**src/rtl/seg_pkg.sv**
```systemverilog
// Shared constants, segment patterns and conversion FSM states for the
// six-digit seven-segment scan driver.
package seg_pkg;

  localparam int DIGITS = 6;
  localparam int BIN_W  = 20;
  localparam int BCD_W  = 4 * DIGITS;

  // Largest value that fits on six decimal digits.
  localparam logic [BIN_W-1:0] DATA_MAX = 20'd999_999;

  // Segment patterns are active low, bit 7 = dp, bits 6:0 = g..a.
  localparam logic [7:0] SEG_BLANK = 8'hFF;
  localparam logic [7:0] SEG_MINUS = 8'hBF;

  localparam logic [7:0] SEG_DIGIT [10] = '{
    8'hC0, 8'hF9, 8'hA4, 8'hB0, 8'h99,
    8'h92, 8'h82, 8'hF8, 8'h80, 8'h90
  };

  typedef enum logic [1:0] {
    ST_IDLE  = 2'd0,
    ST_SHIFT = 2'd1,
    ST_DONE  = 2'd2
  } conv_state_e;

  // Map one BCD nibble to its segment pattern; non-decimal codes show blank.
  function automatic logic [7:0] bcd2seg(input logic [3:0] d);
    logic [7:0] pat;
    pat = SEG_BLANK;
    if (d < 4'd10) pat = SEG_DIGIT[d];
    return pat;
  endfunction

endpackage

```
**src/rtl/bin2bcd_seq.sv**
```systemverilog
// Sequential double-dabble converter: one input bit per cycle, 20 iterations,
// then a one-cycle DONE before returning to IDLE.
module bin2bcd_seq
  import seg_pkg::*;
(
  input  logic             clk,
  input  logic             rst,
  input  logic             start_i,
  input  logic [BIN_W-1:0] bin_i,
  output logic             ready_o,
  output logic             done_o,
  output logic [BCD_W-1:0] bcd_o
);

  conv_state_e      state_q, state_d;
  logic [BIN_W-1:0] bin_q, bin_d;
  logic [BCD_W-1:0] bcd_q, bcd_d;
  logic [BCD_W-1:0] bcd_adj;
  logic [4:0]       iter_q, iter_d;

  // Add 3 to every nibble that is 5 or more before the next shift.
  genvar gi;
  generate
    for (gi = 0; gi < DIGITS; gi++) begin : g_adj
      assign bcd_adj[4*gi +: 4] = (bcd_q[4*gi +: 4] >= 4'd5) ?
                                  bcd_q[4*gi +: 4] + 4'd3 : bcd_q[4*gi +: 4];
    end
  endgenerate

  // State and datapath registers; reset aborts any conversion in flight.
  always_ff @(posedge clk or negedge rst) begin
    if (!rst) begin
      state_q <= ST_IDLE;
      bin_q   <= '0;
      bcd_q   <= '0;
      iter_q  <= '0;
    end else begin
      state_q <= state_d;
      bin_q   <= bin_d;
      bcd_q   <= bcd_d;
      iter_q  <= iter_d;
    end
  end

  // Next-state logic: capture on start, shift 20 times, flag DONE for one cycle.
  always_comb begin
    state_d = state_q;
    bin_d   = bin_q;
    bcd_d   = bcd_q;
    iter_d  = iter_q;
    case (state_q)
      ST_IDLE: begin
        if (start_i) begin
          bin_d   = bin_i;
          bcd_d   = '0;
          iter_d  = '0;
          state_d = ST_SHIFT;
        end
      end
      ST_SHIFT: begin
        bcd_d  = {bcd_adj[BCD_W-2:0], bin_q[BIN_W-1]};
        bin_d  = {bin_q[BIN_W-2:0], 1'b0};
        iter_d = iter_q + 5'd1;
        if (iter_q == 5'(BIN_W - 1)) state_d = ST_DONE;
      end
      ST_DONE: state_d = ST_IDLE;
      default: state_d = ST_IDLE;
    endcase
  end

  assign ready_o = (state_q == ST_IDLE);
  assign done_o  = (state_q == ST_DONE);
  assign bcd_o   = bcd_q;

endmodule

```
**src/rtl/seg_scan_driver.sv**
```systemverilog
// Six-digit seven-segment scan driver: converts the input value to BCD once
// per frame, holds it in a display register and multiplexes the digits.
module seg_scan_driver
  import seg_pkg::*;
#(
  parameter int CNT_MAX = 49_999
) (
  input  logic             clk,
  input  logic             rst,
  input  logic [BIN_W-1:0] data,
  input  logic [5:0]       point,
  input  logic             sign,
  input  logic             seg_en,
  output logic [5:0]       sel,
  output logic [7:0]       seg
);

  localparam int CNT_W = (CNT_MAX < 1) ? 1 : $clog2(CNT_MAX + 1);
  localparam logic [CNT_W-1:0] CNT_LAST = CNT_W'(CNT_MAX);

  logic [CNT_W-1:0] cnt_q, cnt_d;
  logic [CNT_W-1:0] tmr_q, tmr_d;
  logic [2:0]       idx_q, idx_d;
  logic             started_q;
  logic [5:0]       cap_point_q, cap_point_d;
  logic             cap_sign_q, cap_sign_d;
  logic [BCD_W-1:0] disp_bcd_q, disp_bcd_d;
  logic [5:0]       disp_point_q, disp_point_d;
  logic             disp_sign_q, disp_sign_d;
  logic [5:0]       sel_q, sel_d;
  logic [7:0]       seg_q, seg_d;

  logic             conv_start, conv_ready, conv_done;
  logic [BIN_W-1:0] data_sat;
  logic [BCD_W-1:0] conv_bcd;
  logic [2:0]       sig_n;
  logic [7:0]       dig_seg [DIGITS];

  // While scanning, a new conversion starts at each frame wrap; while the
  // display is off, a free timer provides the same cadence.
  assign conv_start = !started_q ||
                      (seg_en ? (idx_q == 3'(DIGITS - 1) && cnt_q == CNT_LAST)
                              : (tmr_q == CNT_LAST));
  assign data_sat   = (data > DATA_MAX) ? DATA_MAX : data;

  bin2bcd_seq u_conv (
    .clk     (clk),
    .rst     (rst),
    .start_i (conv_start),
    .bin_i   (data_sat),
    .ready_o (conv_ready),
    .done_o  (conv_done),
    .bcd_o   (conv_bcd)
  );

  // Dwell counter, digit index and disabled-mode start timer.
  always_comb begin
    cnt_d = cnt_q;
    idx_d = idx_q;
    tmr_d = tmr_q;
    if (!seg_en) begin
      cnt_d = '0;
      idx_d = '0;
      tmr_d = (tmr_q == CNT_LAST) ? '0 : tmr_q + CNT_W'(1);
    end else begin
      tmr_d = '0;
      if (cnt_q == CNT_LAST) begin
        cnt_d = '0;
        idx_d = (idx_q == 3'(DIGITS - 1)) ? 3'd0 : idx_q + 3'd1;
      end else begin
        cnt_d = cnt_q + CNT_W'(1);
      end
    end
  end

  // Point/sign are captured with the data; the display register only ever
  // takes a finished conversion, so scanning never sees partial BCD.
  always_comb begin
    cap_point_d  = cap_point_q;
    cap_sign_d   = cap_sign_q;
    disp_bcd_d   = disp_bcd_q;
    disp_point_d = disp_point_q;
    disp_sign_d  = disp_sign_q;
    if (conv_start && conv_ready) begin
      cap_point_d = point;
      cap_sign_d  = sign;
    end
    if (conv_done) begin
      disp_bcd_d   = conv_bcd;
      disp_point_d = cap_point_q;
      disp_sign_d  = cap_sign_q;
    end
  end

  // Number of significant digits (digit 0 always counts).
  always_comb begin
    sig_n = 3'd1;
    for (int i = 1; i < DIGITS; i++) begin
      if (disp_bcd_d[4*i +: 4] != 4'd0) sig_n = 3'(i + 1);
    end
  end

  // Per-digit pattern with leading-zero blanking, minus sign and dp overlay.
  // All base patterns have bit 7 set, so masking bit 7 draws the dp.
  genvar gi;
  generate
    for (gi = 0; gi < DIGITS; gi++) begin : g_digit
      logic [7:0] pat;
      assign pat = (3'(gi) < sig_n) ? bcd2seg(disp_bcd_d[4*gi +: 4]) :
                   (disp_sign_d && 3'(gi) == sig_n) ? SEG_MINUS : SEG_BLANK;
      assign dig_seg[gi] = pat & {~disp_point_d[gi], 7'h7F};
    end
  endgenerate

  // Output pair for the digit being shown next cycle; blank when disabled.
  always_comb begin
    sel_d = '0;
    seg_d = SEG_BLANK;
    if (seg_en) begin
      sel_d = 6'b000001 << idx_d;
      seg_d = dig_seg[idx_d];
    end
  end

  // All registers; reset clears display, counters and outputs.
  always_ff @(posedge clk or negedge rst) begin
    if (!rst) begin
      cnt_q        <= '0;
      tmr_q        <= '0;
      idx_q        <= '0;
      started_q    <= 1'b0;
      cap_point_q  <= '0;
      cap_sign_q   <= 1'b0;
      disp_bcd_q   <= '0;
      disp_point_q <= '0;
      disp_sign_q  <= 1'b0;
      sel_q        <= '0;
      seg_q        <= SEG_BLANK;
    end else begin
      cnt_q        <= cnt_d;
      tmr_q        <= tmr_d;
      idx_q        <= idx_d;
      started_q    <= 1'b1;
      cap_point_q  <= cap_point_d;
      cap_sign_q   <= cap_sign_d;
      disp_bcd_q   <= disp_bcd_d;
      disp_point_q <= disp_point_d;
      disp_sign_q  <= disp_sign_d;
      sel_q        <= sel_d;
      seg_q        <= seg_d;
    end
  end

  assign sel = sel_q;
  assign seg = seg_q;

endmodule

```
**config.mk**
```make
export PLATFORM = ihp-sg13g2
export DESIGN_NAME = seg_scan_driver
export DESIGN_NICKNAME = d
export VERILOG_FILES = /design/src/rtl/seg_pkg.sv /design/src/rtl/bin2bcd_seq.sv /design/src/rtl/seg_scan_driver.sv
export SDC_FILE = /design/constraint.sdc
export NUM_CORES = 1
export LEC_CHECK = 0
export BUFFER_PORTS_ARGS = -buffer_cell sg13g2_buf_2
export CAP_MARGIN = 10
export CELL_PAD_IN_SITES_DETAIL_PLACEMENT = 0
export CELL_PAD_IN_SITES_GLOBAL_PLACEMENT = 1
export CORE_MARGIN = 24
export CORE_UTILIZATION = 40
export DETAILED_ROUTE_END_ITERATION = 6
export GPL_ROUTABILITY_DRIVEN = 0
export GPL_TIMING_DRIVEN = 0
export HOLD_SLACK_MARGIN = 0.1
export PLACE_DENSITY_LB_ADDON = 0.12
export SYNTH_ARGS = -nofsm -noshare
export SYNTH_HDL_FRONTEND = slang
export SYNTH_SLANG_ARGS = --single-unit
```
**constraint.sdc**
```tcl
create_clock -name clk -period 4.29 [get_ports clk]
set_input_delay 0.6435 -clock clk [delete_from_list [all_inputs] [get_ports clk]]
set_output_delay 0.6435 -clock clk [all_outputs]
set_load 0.05 [all_outputs]
```
### After elaboration in Yosys (flattened, before gate mapping)

Memories as Yosys holds them, arrays and structs flattened.
Index checks and enable logic that the tools add are counted.

| cells by class | value |
|---|---|
| multiplexer cells | 67 |
| bitwise gates (word level) | 19 |
| $lt $le $gt $ge | 26 |
| multipliers | 0 |
| reduce and logical (&&, ||, !) cells | 20 |
| $add $sub $neg | 10 |
| shift operators | 1 |
| eq/ne operators | 13 |
| div/mod/pow operators | 0 |

Operator list:

| kind | number |
|---|---|
| $mux W8 | 27 |
| $mux W16 | 4 |
| $and A8 B8 Y8 | 6 |
| $mux W24 | 2 |
| $pmux W24 S2 | 1 |
| $mux W7 | 6 |
| $mux W20 | 2 |
| $pmux W20 S2 | 1 |
| $add A16 B1 Y16 const B | 2 |
| $eq A16 B16 Y1 const B | 2 |
| $ge A5 B5 Y1 const B | 6 |
| $not A4 Y5 | 6 |
| $bmux W8 S3 | 1 |
| $ge A4 B3 Y1 const B | 6 |
| $lt A4 B4 Y1 const B | 6 |
| $mux W3 | 8 |
| $add A4 B2 Y4 const B | 5 |
| $gt A20 B20 Y1 const B | 1 |
| $mux W4 | 5 |
| $reduce_bool A4 Y1 | 5 |
| $mux W6 | 2 |
| $pmux W5 S2 | 1 |
| $logic_and A1 B1 Y1 | 8 |
| $eq A2 B3 Y1 const A | 2 |
| 28 further kinds | 41 |

| word-level totals | value |
|---|---|
| flip-flop bits (word level) | 139 |
| bits of input ports | 30 |
| latch bits | 0 |
| memory bits (writable) | 0 |
| memories kept | 6 |
| ROM bits | 768 |

Memory list:

| name | words | width | read ports | clocked after Yosys merged registers in | write ports | RTL line | source |
|---|---|---|---|---|---|---|---|
| (name not given) | 16 | 8 | 1 | 0 | 0 | seg_pkg.sv:31 | `if (d < 4'd10) pat = SEG_DIGIT[d];` |
| (name not given) | 16 | 8 | 1 | 0 | 0 | seg_pkg.sv:31 |  |
| (name not given) | 16 | 8 | 1 | 0 | 0 | seg_pkg.sv:31 |  |
| (name not given) | 16 | 8 | 1 | 0 | 0 | seg_pkg.sv:31 |  |
| (name not given) | 16 | 8 | 1 | 0 | 0 | seg_pkg.sv:31 |  |
| (name not given) | 16 | 8 | 1 | 0 | 0 | seg_pkg.sv:31 |  |

### Longest topological paths before layout

Gate-level depths: netlist of run 1.

| logic depth | value |
|---|---|
| depth in word-level cells | 17 |
| gate-level depth with buffers | 13 |
| depth with buffers taken out | 9 |

### By module

From an unflattened synthesis of run 1, not the netlist that was laid out.

| second synthesis, totals | value |
|---|---|
| cells, all modules | 925 |
| area, all modules | 14612.6 um^2 |

By module, submodules not included:

| module | times used | seq. area each (um^2) | cells an instance | area each (um^2) |
|---|---|---|---|---|
| seg_scan_driver | 1 | 4311.0 | 624 | 9672.3 |
| bin2bcd_seq | 1 | 2498.4 | 301 | 4940.3 |

### Least setup slack after synthesis of run 1

Ideal clock, no wire load.

| path | value |
|---|---|
| kind | input to register |
| start point | input seg_en |
| end point | register cap_point_q[1] |
| data arrival time | 1.580 ns |
| path buffers | 3 |
| stages on the path | 8 |
| setup slack | 2.588 ns |
| required time | 4.168 ns |
| cell sequence | buf_1 > and2_1 > nand4_1 > nand3_1 > and3_1 > buf_2 > buf_4 > mux2_1 |

| on the way | value |
|---|---|
| cells in the longest elaborated chain, start to end | 3 |

Ends and longest elaborated chain:

| item | RTL line | source |
|---|---|---|
| start: declaration | seg_scan_driver.sv:13 | `input logic seg_en,` |
| $mux W1 | seg_scan_driver.sv:42 | `(seg_en ? (idx_q == 3'(DIGITS - 1) && cnt_q == CNT_LAST)` |
| $logic_or A1 B1 Y1 | seg_scan_driver.sv:41 | `assign conv_start = !started_q \|\|` |
| $logic_and A1 B1 Y1 | seg_scan_driver.sv:84 | `if (conv_start && conv_ready) begin` |
| end signal: assignment | seg_scan_driver.sv:144 | `cap_point_q <= cap_point_d;` |
| end: declaration | seg_scan_driver.sv:25 | `logic [5:0] cap_point_q, cap_point_d;` |

No other way between the ends.
A chain may end at the register's enable or synchronous reset.

### Final worst setup path of run 1

| path | value |
|---|---|
| start point | register u_conv.state_q[0] |
| end point | register seg_q[6], in the netlist seg[6] |

RTL lines:

| item | RTL line | source |
|---|---|---|
| start: declaration | bin2bcd_seq.sv:15 | `conv_state_e state_q, state_d;` |
| start signal: assignment | bin2bcd_seq.sv:38 | `state_q <= state_d;` |
| $eq A2 B2 Y1 * | bin2bcd_seq.sv:72 | `assign done_o = (state_q == ST_DONE);` |
| $mux W1 * | seg_scan_driver.sv:88 | `if (conv_done) begin` |
| named net disp_sign_d | seg_scan_driver.sv:29 | `logic disp_sign_q, disp_sign_d;` |
| $logic_and A1 B1 Y1 | seg_scan_driver.sv:110 | `(disp_sign_d && 3'(gi) == sig_n) ? SEG_MINUS : SEG_BLANK;` |
| $mux W7 | seg_scan_driver.sv:110 |  |
| $mux W8 | seg_scan_driver.sv:109 | `assign pat = (3'(gi) < sig_n) ? bcd2seg(disp_bcd_d[4*gi +: 4]) :` |
| $and A8 B8 Y8 | seg_scan_driver.sv:111 | `assign dig_seg[gi] = pat & {~disp_point_d[gi], 7'h7F};` |
| $bmux W8 S3 * | seg_scan_driver.sv:121 | `seg_d = dig_seg[idx_d];` |
| $mux W8 (not written as such) * (2 in a row) | seg_scan_driver.sv:121 |  |
| $mux W8 * | seg_scan_driver.sv:119 | `if (seg_en) begin` |
| end signal: assignment | seg_scan_driver.sv:150 | `seg_q <= seg_d;` |
| end: declaration | seg_scan_driver.sv:31 | `logic [7:0] seg_q, seg_d;` |

The timed path passes the listed nets; every way through them passes the cells marked *. The select of a mux whose other input is x is not followed.

==> results.py, run 1 <==
metrics = {
    "status": {
        "run_status": "finished, violations left",
        "violations": "max-fanout violations",
    },
    "sta": {
        "drv_fanout": 1,
        "rsz0062_at_grt": "no",
        "slew_violations": 0,
        "post-route-period-util": 0.7190,
        "setup_slack_ns": 1.206,
        "finalSetupViolations": 0,
        "finalCriticalPeriod_ns": 3.084,
        "clock_skew_ns": 0.01924,
        "fmaxAchievable_mhz": 324.2,
        "tns_ns": 0,
        "final_hold_viol_count": 0,
        "maxSlewHeadroom": 0.8309,
        "worst_pin_slew_ns": 0.4241,
    },
    "route": {
        "viasPerCell": 6.479,
        "first_pass_iters": 4,
        "wl_mm": 34.39,
        "post_drt_wl_per_cell_um": 29.54,
        "vias": 7541,
        "drt-initial-drc-count": 492,
        "ant_nets": 0,
        "drc": 0,
    },
    "synthesis": {
        "synthCells": 988,
        "synth.distinct_cells": 36,
        "synth.avg_cell_area_sq_um": 15.35,
        "mappedNetlistNets": 1018,
        "synthFlopType": "dfrbpq_1",
        "ys_seq_area_frac": 0.4489,
        "synth_area_sq_um": 15170,
        "yosys_warnings": 1,
        "yosysTopAreaCellShare": 0.4489,
        "synth_seq_cells": 139,
        "synth_top_area_cell": "dfrbpq_1",
        "synth_area_leaders": "dfrbpq_1 45%, mux2_1 6.9%, o21ai_1 5.0%",
    },
    "finish": {
        "n_antenna_cell": 0,
        "design_area_sq_um": 17650,
        "drive_gt1_frac": 0.1065,
        "area_growth_pct": 16.36,
        "n_fill_cell": 2167,
        "layout.nets": 1185,
    },
    "grt": {
        "grt_pass1_wl_mm": 52.84,
        "antenna_found_initial": 0,
        "overflow": 0,
        "grt_pass1_vias": 7763,
        "track_usage": 0.07831,
        "grt_max_degree": 17,
    },
    "critical_path": {
        "start_kind": "register",
        "rr_startpoint": "u_conv.state_q[0]",
        "required_ns": 4.55,
        "worstReg2RegEnd": "seg[6]",
        "cp_data_arrival_time_ns": 3.34,
        "reg2reg_slack_ns": 1.21,
        "reg2reg_depth": 17,
        "crit_path_end_kind": "register",
        "criticalPathCategory": "register to register",
        "path_max_fanout": 8,
    },
    "clock_tree": {
        "clock-root-buffer": "buf_8",
        "htreeDepth": 5,
        "post-cts-setup-buffers": 0,
        "clkTransAtPathRegs_ns": 0.03,
        "clk_latency_ns": 0.38,
        "cts_tree": "done",
        "holdBufCountCts": 0,
        "ctsResizeCount": 0,
        "cts_sinks": 139,
        "cts_buffers": 49,
        "cts_buffer_depth": 3,
    },
    "floorplanning": {
        "start_util": 0.4128,
        "dieHeight_um": 242.7,
        "nWellTaps": 0,
        "die_w_um": 242.7,
        "io_pins": 44,
        "row_count": 50,
        "die_area_sq_um": 58920,
        "fp.coreArea_sq_um": 36740,
    },
    "min_path": {
        "hold_class": "register to register",
        "hold_end": "u_conv.bin_q[14]",
        "hp-start": "u_conv.bin_q[14]",
        "whs_path_depth": 2,
    },
    "power": {
        "power.density_nw_per_um2": 316.4,
        "power.leakage_uw": 1.293,
        "peakVddDrop_v": 0.01491,
    },
    "place": {
        "io_buffer_count": 42,
        "dp_hpwl_mm": 26.40,
        "placed_area_sq_um": 16090,
        "post-place-ws_ns": 1.174,
    },
    "flow_run": {
        "max_cap_violations": 0,
    },
}
cell families (layout without fill, tap and decap cells):
| logic type | Yosys count | after routing | synth area share |
|---|---|---|---|
| other | 1 | 1 | 0.0004785 |
| XOR/XNOR | 44 | 44 | 0.04211 |
| multiplexers | 58 | 58 | 0.06938 |
| buffers and inverters | 146 | 322 | 0.07548 |
| AO/OA/AOI/OAI | 166 | 166 | 0.1104 |
| flip-flops | 139 | 139 | 0.4489 |
| AND/OR/NAND/NOR | 434 | 434 | 0.2532 |
where the power goes:
group | internal (uW) | switching, uW
Clock | 1110 | 494
Sequential | 2230 | 111
Combinational | 666 | 967
through the flow:
| stage | hold slack, ns | utilization | std cells | power, uW |
|---|---|---|---|---|
| floorplan | 0.2728 | - | 988 | 3476 |
| global placement | 0.2920 | 0.4232 | 1030 | 3891 |
| detailed placement | 0.2937 | 0.4378 | 1104 | 3968 |
| CTS | 0.3009 | 0.4804 | 1164 | 5587 |
| global route | 0.3236 | 0.4804 | 1164 | 5863 |
| finish | 0.3014 | 0.4804 | 1164 | 5584 |
layout by cell type, fill, tap and decap left out, drive strengths merged:
cell type    n
xnor2       18
or2         27
inv         69
mux2        58
a22oi       13
nand4       29
a221oi      16
buf        253
and4         8
dfrbpq     139
a21oi       41
or3          2
or4          4
tiehi        1
and2        22
nor2       104
nand3b       4
nand2b      11
a21o        13
nand2       82
nor4        15
nor2b       15
nand3       60
o21ai       83
xor2        26
nor3        40
and3        11
flip-flops by register name (all words and copies together) (netlist names), 2 cells and up:
name            flops
u_conv.bcd_o       24
tmr_q              16
disp_point_q        6
sel                 6
u_conv.iter_q       5
cap_point_q         6
u_conv.state_q      2
disp_bcd_q         24
cnt_q              16
seg                 8
u_conv.bin_q       20
idx_q               3
critical path, cell delays in order (launching register included):
cell and delay, ns:
dfrbpq_1 0.21, buf_16 0.09, buf_1 0.18, nand2b_2 0.15, buf_8 0.07, buf_1 0.29
buf_16 0.16, buf_1 0.23, buf_8 0.15, buf_1 0.24, buf_2 0.19, buf_1 0.24
a21oi_1 0.17, inv_1 0.14, nand4_1 0.11, nand4_1 0.08, a21o_1 0.12, and4_1 0.14
final cells by class:
type / count / area [sq um] / share of cell area
buffer: 88 / 829.2 / 0.04698
tie: 1 / 7.258 / 0.0004112
sequential: 139 / 6809 / 0.3858
timing repair buffer: 116 / 918.1 / 0.05201
clock buffer: 49 / 1504 / 0.08522
inverter: 58 / 315.7 / 0.01789
multi-input combinational: 702 / 7207 / 0.4083
clock inverter: 11 / 59.88 / 0.003392
layer usage:
| layer | GRT usage | wire (um) | up-vias |
|---|---|---|---|
| Metal5 | 0 | 0 | - |
| Metal4 | 0 | 603 | 0 |
| Metal3 | 0.1418 | 17320 | 131 |
| Metal2 | 0.1739 | 16470 | 3580 |
| Metal1 | - | - | 3830 |
worst max path at each step:
stage	cells past startpoint	slack (ns)	from	end
final	17	1.21	u_conv.state_q[0]	seg[6]
after global routing	17	0.95	u_conv.state_q[0]	seg[5]
after CTS	17	1.17	u_conv.state_q[0]	seg[6]
after detailed placement	17	1.17	u_conv.state_q[0]	seg[6]
after global placement	1	1.59	rst	disp_bcd_q[19]
after floorplan	8	2.59	seg_en	cap_point_q[1]
synth_stat cells (5+ instances only):
master	instances
buf_1	62
xnor2_1	18
and2_1	22
nand2_1	82
and3_1	11
nor2b_1	15
xor2_1	26
a22oi_1	13
and4_1	8
nor3_1	38
buf_2	16
or2_1	27
mux2_1	58
nand2b_1	10
dfrbpq_1	139
a221oi_1	16
inv_1	58
o21ai_1	83
nor4_1	14
a21o_1	13
a21oi_1	39
nand3_1	60
nand4_1	29
nor2_1	103
buf_4	5
No activity file was read; power rests on OpenSTA's default activity.
==> run 2, diff against run 1 <==
- ABC_AREA: unset -> 1
- clock period: 4.29 -> 2.8 ns (I/O delays scaled with it)
==> run 2 against run 1 <==
  * The flow still finishes with violations (max-fanout violations)
  * Critical endpoint is now u_conv.iter_q[0]
  * Clock skew is 0.014 ns lower
  * Critical path depth is 3 lower
  * Clock power is 51% higher
  * Highest routed layer unchanged
  * Combinational power is 43% higher
==> results.py, run 2 <==
metrics = {
    "synthesis": {
        "synth.most_common_cell": "dfrbpq_1",
        "synth_area_leaders": "dfrbpq_1 50%, nand2_1 7.3%, o21ai_1 7.2%",
        "synthFlopType": "dfrbpq_1",
        "synth-simple-area-share": 0.2789,
        "synthCells": 939,
        "mappedNetlistNets": 969,
        "synth_area_sq_um": 13680,
        "synth_top_area_cell": "dfrbpq_1",
        "synth.avg_cell_area_sq_um": 14.57,
        "yosys_warnings": 1,
        "synth_comb_area_leader": "simple AND/OR/NAND/NOR gates",
        "synth_common_cells": "139 x dfrbpq_1, 137 x nand2_1, 117 x inv_1, 108 x nor2_1, 108 x o21ai_1",
        "ys_seq_area_frac": 0.4978,
        "synth_compound_area_frac": 0.1145,
        "synthMuxAreaShare": 0.01326,
        "synth.distinct_cells": 34,
        "yosysTopAreaCellShare": 0.4978,
        "synth_seq_cells": 139,
        "synthXorXnorAreaFrac": 0.01273,
    },
    "grt": {
        "grtUsagemetal4": 0.0006405,
        "track_usage": 0.06760,
        "top_usage_layer": "Metal2",
        "grtUsagemetal3": 0.1131,
        "grt_max_degree": 17,
        "grt_pass1_vias": 6800,
        "grt_pass1_wl_mm": 43.03,
        "use_metal2": 0.1615,
        "overflow": 0,
        "antenna_found_initial": 0,
    },
    "clock_tree": {
        "clock-root-buffer": "buf_8",
        "clk_latency_ns": 0.37,
        "cts_buffer_depth": 3,
        "cts_tree": "done",
        "htreeDepth": 5,
        "clkTransAtPathRegs_ns": 0.02,
        "holdBufCountCts": 0,
        "cts_sinks": 139,
        "post-cts-setup-buffers": 0,
        "cts_buffers": 49,
        "ctsResizeCount": 0,
    },
    "power": {
        "power.leakage_uw": 1.184,
        "finalPower_uw": 8491,
        "power.density_nw_per_um2": 531.3,
        "peakVddDrop_v": 0.007388,
    },
    "finish": {
        "design_area_sq_um": 15980,
        "layout_commonest_cell": "dfrbpq_1",
        "layout_common_cells": "139 x dfrbpq_1, 137 x nand2_1, 128 x inv_1",
        "layout.nets": 1111,
        "n_fill_cell": 2026,
        "drive_gt1_frac": 0.1817,
        "n_antenna_cell": 0,
        "area_growth_pct": 16.82,
    },
    "sta": {
        "finalSetupViolations": 0,
        "maxSlewHeadroom": 0.8682,
        "clock_skew_ns": 0.005730,
        "final_hold_viol_count": 0,
        "finalCriticalPeriod_ns": 2.135,
        "drv_fanout": 1,
        "slew_violations": 0,
        "post-route-period-util": 0.7627,
        "tns_ns": 0,
        "fmaxAchievable_mhz": 468.3,
        "worst_pin_slew_ns": 0.3305,
        "rsz0062_at_grt": "no",
    },
    "route": {
        "wl_mm": 27.06,
        "ant_nets": 0,
        "post_drt_wl_per_cell_um": 24.82,
        "vias": 6406,
        "viasPerCell": 5.877,
        "drc": 0,
        "drt-initial-drc-count": 258,
        "first_pass_iters": 4,
    },
    "critical_path": {
        "start_kind": "register",
        "path_max_fanout": 8,
        "crit_path_end_kind": "register",
        "required_ns": 3.03,
        "criticalPathCategory": "register to register",
        "cp_data_arrival_time_ns": 2.37,
    },
    "status": {
        "violations": "max-fanout violations",
        "run_status": "finished, violations left",
    },
    "floorplanning": {
        "fp.coreArea_sq_um": 33530,
        "row_count": 48,
        "start_util": 0.4080,
        "die_w_um": 232.9,
        "io_pins": 44,
        "nWellTaps": 0,
        "die_area_sq_um": 54260,
        "dieHeight_um": 232.9,
    },
    "flow_run": {
        "max_cap_violations": 0,
    },
    "place": {
        "io_buffer_count": 42,
        "dp_hpwl_mm": 20.92,
        "placed_area_sq_um": 14420,
    },
    "min_path": {
        "hold_class": "input port to register",
    },
}
run 2: cell types whose count changed in the layout (fill, tap and decap cells not counted), sizes merged, moves of 16 or more:
cell,before,now
nand2,82,181
buf,253,171
inv,69,144
mux2,58,10
or2,27,0
xor2,26,0
o21ai,83,108
nor2,104,127
nand4,29,8
and2,22,5
nand3,60,43
a221oi,16,0
run 2: through the flow:
step	setup WS [ns]	std cells	util	hold WS, ns
2_1_floorplan	1.341	939	-	0.2510
3_5_place_dp	0.6262	1030	0.4300	0.2647
5_1_grt	0.3983	1090	0.4766	0.2111
6_report	0.6645	1090	0.4766	0.2472
4_1_cts	0.6132	1090	0.4766	0.2219
3_3_place_gp	0.3350	981	0.4194	0.2636
run 2: area by class of cell:
cell class	count	area [sq um]	share of cell area
Multi-Input combinational cell	635	5739	0.3591
Clock inverter	11	59.88	0.003747
Clock buffer	49	1504	0.09412
Buffer	31	339.3	0.02123
Timing Repair Buffer	91	736.6	0.04609
Tie cell	1	7.258	0.0004541
Sequential cell	139	6809	0.4261
Inverter	133	785.6	0.04916
run 2: path summary, 6_finish.rpt:
check	startpoint	end	cells past startpoint	slack (ns)
worst max-delay path	tmr_q[7]	u_conv.iter_q[0]	14	0.66
max in group asynchronous	rst	cnt_q[6]	5	1.68
worst min register to register	tmr_q[0]	tmr_q[0]	1	0.27
min in group asynchronous	rst	u_conv.bcd_o[1]	2	0.49
worst min-delay path	point[3]	cap_point_q[3]	2	0.25
worst max register to register	tmr_q[7]	u_conv.iter_q[0]	14	0.66
run 2: cells by family after synthesis:
group,count (synthesis)
AO/OA/AOI/OAI,168
other,1
flip-flops,139
multiplexers,10
buffers and inverters,164
XOR/XNOR,12
AND/OR/NAND/NOR,445
run 2: worst max-delay path, cell delays in order, from the launching register on:
cell,delay (ns)
dfrbpq_1,0.17
inv_1,0.06
nand4_1,0.14
nor4_1,0.17
nand3b_1,0.14
nand2_1,0.18
nand3_1,0.19
nand3_1,0.08
nand2_1,0.07
buf_2,0.10
inv_2,0.05
buf_1,0.17
buf_4,0.16
buf_1,0.21
a21oi_1,0.11
run 2: power by group:
| part | switching, uW | internal, uW |
|---|---|---|
| clock | 728 | 1700 |
| sequential | 191 | 3530 |
| combinational | 1480 | 857 |
| total | 2400 | 6090 |
run 2: routing by layer:
layer,wire length (um),share of wire
Metal2,14020,0.52
Metal3,12400,0.46
Metal4,640,0.024
Metal5,0,0
==> run 3, diff against run 2 <==
- clock period: 2.8 -> 1.9 ns (I/O delays scaled with it)
==> run 3 against run 2 <==
  * The flow still finishes with violations (max-fanout violations)
  * Global-route usage about the same
  * Power increased by 50%
  * Fmax increased by 20%
  * Clock-buffer cell count unchanged
  * Routed wire length increased by 1.9%
  * Critical path depth increased by 6
  * Cell area increased by 4.0%
  * Worst setup slack got worse by 0.55 ns
  * Die area unchanged
  * Critical endpoint is now seg[1]
  * Largest cell class unchanged
==> results.py, run 3 (synthesis results as in run 2) <==
metrics = {
    "status": {
        "run_status": "finished, violations left",
        "violations": "max-fanout violations",
    },
    "min_path": {
        "hold_class": "input port to register",
    },
    "power": {
        "power.density_nw_per_um2": 767.8,
        "peakVddDrop_v": 0.02927,
        "p_seq_frac": 0.430,
        "p_switching_uw": 3615,
        "p_int_uw": 9144,
        "p_clk_frac": 0.282,
        "swShare": 0.2833,
        "p_comb_frac": 0.288,
        "power.leakage_uw": 1.157,
    },
    "route": {
        "vias": 6525,
        "first_pass_iters": 4,
        "drc": 0,
        "wl_mm": 27.56,
        "drt-initial-drc-count": 260,
        "ant_nets": 0,
        "post_drt_wl_per_cell_um": 24.33,
        "viasPerCell": 5.759,
    },
    "critical_path": {
        "required_ns": 2.15,
        "slowest_delay_ns": 0.22,
        "reg2reg_slack_ns": 0.12,
        "crit_chain": "inv_8 > buf_16 > nand2_2 > buf_8 > buf_8 > buf_4 > nand2_1 > nand2_2 > nor2_1 > nand2_1 > nor2_2 > nand2_2 > nor2_2 > nand2_2 > nand2_2 > nor2b_2 > o21ai_1 > a21oi_1 > nand3_1 > nand2_1",
        "cp_data_arrival_time_ns": 2.03,
        "path_max_fanout": 8,
        "reg2reg_depth": 20,
        "critPathMostFrequentCell": "nand2_2",
        "criticalPathCategory": "register to register",
        "worstReg2RegEnd": "seg[1]",
        "start_kind": "register",
        "critPathCapture": "seg[1]",
        "rr_startpoint": "u_conv.state_q[0]",
        "crit_slowest_cell": "dfrbpq_2",
        "crit_start": "u_conv.state_q[0]",
        "crit_path_end_kind": "register",
    },
    "clock_tree": {
        "clock-root-buffer": "buf_8",
        "clkTransAtPathRegs_ns": 0.03,
        "clk_latency_ns": 0.37,
        "cts_sinks": 139,
        "cts_buffer_depth": 3,
        "cts_buffers": 49,
        "htreeDepth": 5,
        "cts_tree": "done",
    },
    "finish": {
        "layout.nets": 1154,
        "n_fill_cell": 1986,
        "n_antenna_cell": 0,
        "area_growth_pct": 21.47,
        "layout_commonest_cell": "dfrbpq_1",
        "finalNonFillerCells": 1133,
        "post-route-util": 0.4956,
        "layout_common_cells": "137 x dfrbpq_1, 130 x nand2_1, 127 x inv_1",
        "drive_gt1_frac": 0.2083,
    },
    "grt": {
        "grtUsagemetal3": 0.1129,
        "grt_pass1_vias": 6845,
        "grt_max_degree": 17,
        "track_usage": 0.06806,
        "grtUsagemetal4": 0.0006405,
        "use_metal2": 0.1639,
        "top_usage_layer": "Metal2",
        "grt_pass1_wl_mm": 43.34,
        "overflow": 0,
        "antenna_found_initial": 0,
    },
    "place": {
        "dp_hpwl_mm": 20.92,
        "numPlacedInstances": 1030,
        "io_buffer_count": 42,
        "post-place-ws_ns": -0.2738,
    },
    "sta": {
        "tns_ns": 0,
        "maxSlewHeadroom": 0.8722,
        "clock_skew_ns": 0.007977,
        "rsz0062_at_grt": "yes",
        "slew_violations": 0,
        "fmaxAchievable_mhz": 560.2,
        "finalCriticalPeriod_ns": 1.785,
        "worst_pin_slew_ns": 0.3204,
        "post-route-period-util": 0.9394,
        "final_hold_viol_count": 0,
        "setup_slack_ns": 0.1151,
        "hold_slack_ns": 0.1390,
        "finalSetupViolations": 0,
        "drv_fanout": 1,
    },
    "floorplanning": {
        "die_area_sq_um": 54260,
        "row_count": 48,
        "dieHeight_um": 232.9,
        "io_pins": 44,
        "die_w_um": 232.9,
        "fp.coreArea_sq_um": 33530,
        "start_util": 0.4080,
        "nWellTaps": 0,
    },
    "flow_run": {
        "max_cap_violations": 0,
    },
}
-- run 3: cell types whose count changed in the layout (fill, tap and decap cells not counted), sizes merged --
cell	delta
buf	+36
dlygate4sd3	+7
-- run 3: power groups by stage --
stage,registers (uW),logic (uW),clock network [uW]
CTS,5490,3490,3620
detailed placement,5520,3430,0
global placement,5530,3350,0
global route,5550,4140,3770
finish,5490,3680,3590
floorplan,5440,2610,0
-- run 3: through the flow --
step	area [sq um]	total power, uW
floorplan	13680	8051
global placement	14060	8878
detailed placement	14420	8948
CTS	16200	12610
global route	16620	13460
finish	16620	12760
-- run 3: worst min path at each step --
| stage | startpoint | slack [ns] | cells past startpoint | to |
|---|---|---|---|---|
| after floorplan | tmr_q[0] | 0.25 | 1 | tmr_q[0] |
| after detailed placement | tmr_q[0] | 0.26 | 1 | tmr_q[0] |
| final | data[0] | 0.14 | 3 | u_conv.bin_q[0] |
| after global placement | tmr_q[0] | 0.26 | 1 | tmr_q[0] |
| after global routing | data[18] | 0.14 | 3 | u_conv.bin_q[18] |
| after CTS | data[0] | 0.12 | 3 | u_conv.bin_q[0] |
-- run 3: area by class of cell --
class | instances | area (sq um) | share of cell area
clock inverters | 11 | 59.88 | 0.003603
clock buffers | 49 | 1504 | 0.09051
repair buffers | 134 | 1256 | 0.07555
tie cells | 1 | 7.258 | 0.0004367
plain buffers | 31 | 370.1 | 0.02227
inverters | 133 | 787.5 | 0.04739
flip-flops and latches | 139 | 6813 | 0.4100
multi-input cells | 635 | 5821 | 0.3503
-- run 3: routing by layer --
| layer | part of all wire | vias to the layer above | wire length, um |
|---|---|---|---|
| Metal5 | 0.00022 | - | 6 |
| Metal4 | 0.020 | 2 | 564 |
| Metal3 | 0.45 | 70 | 12420 |
| Metal2 | 0.53 | 2929 | 14570 |
| Metal1 | - | 3524 | - |
-- run 3: timing repair --
item	CTS	global route
pin swaps	5	18
endpoints found under the setup margin	41	55
hold buffers	7	0
resized for setup	12	38
setup buffers	9	27
hold endpoints to repair	7	0
-- run 3: critical path: cells and delay by family (launching register included) --
family,cells,cell delay [ns]
AO/OA/AOI/OAI,2,0.14
flip-flops,1,0.22
buffers and inverters,5,0.37
AND/OR/NAND/NOR,13,0.96
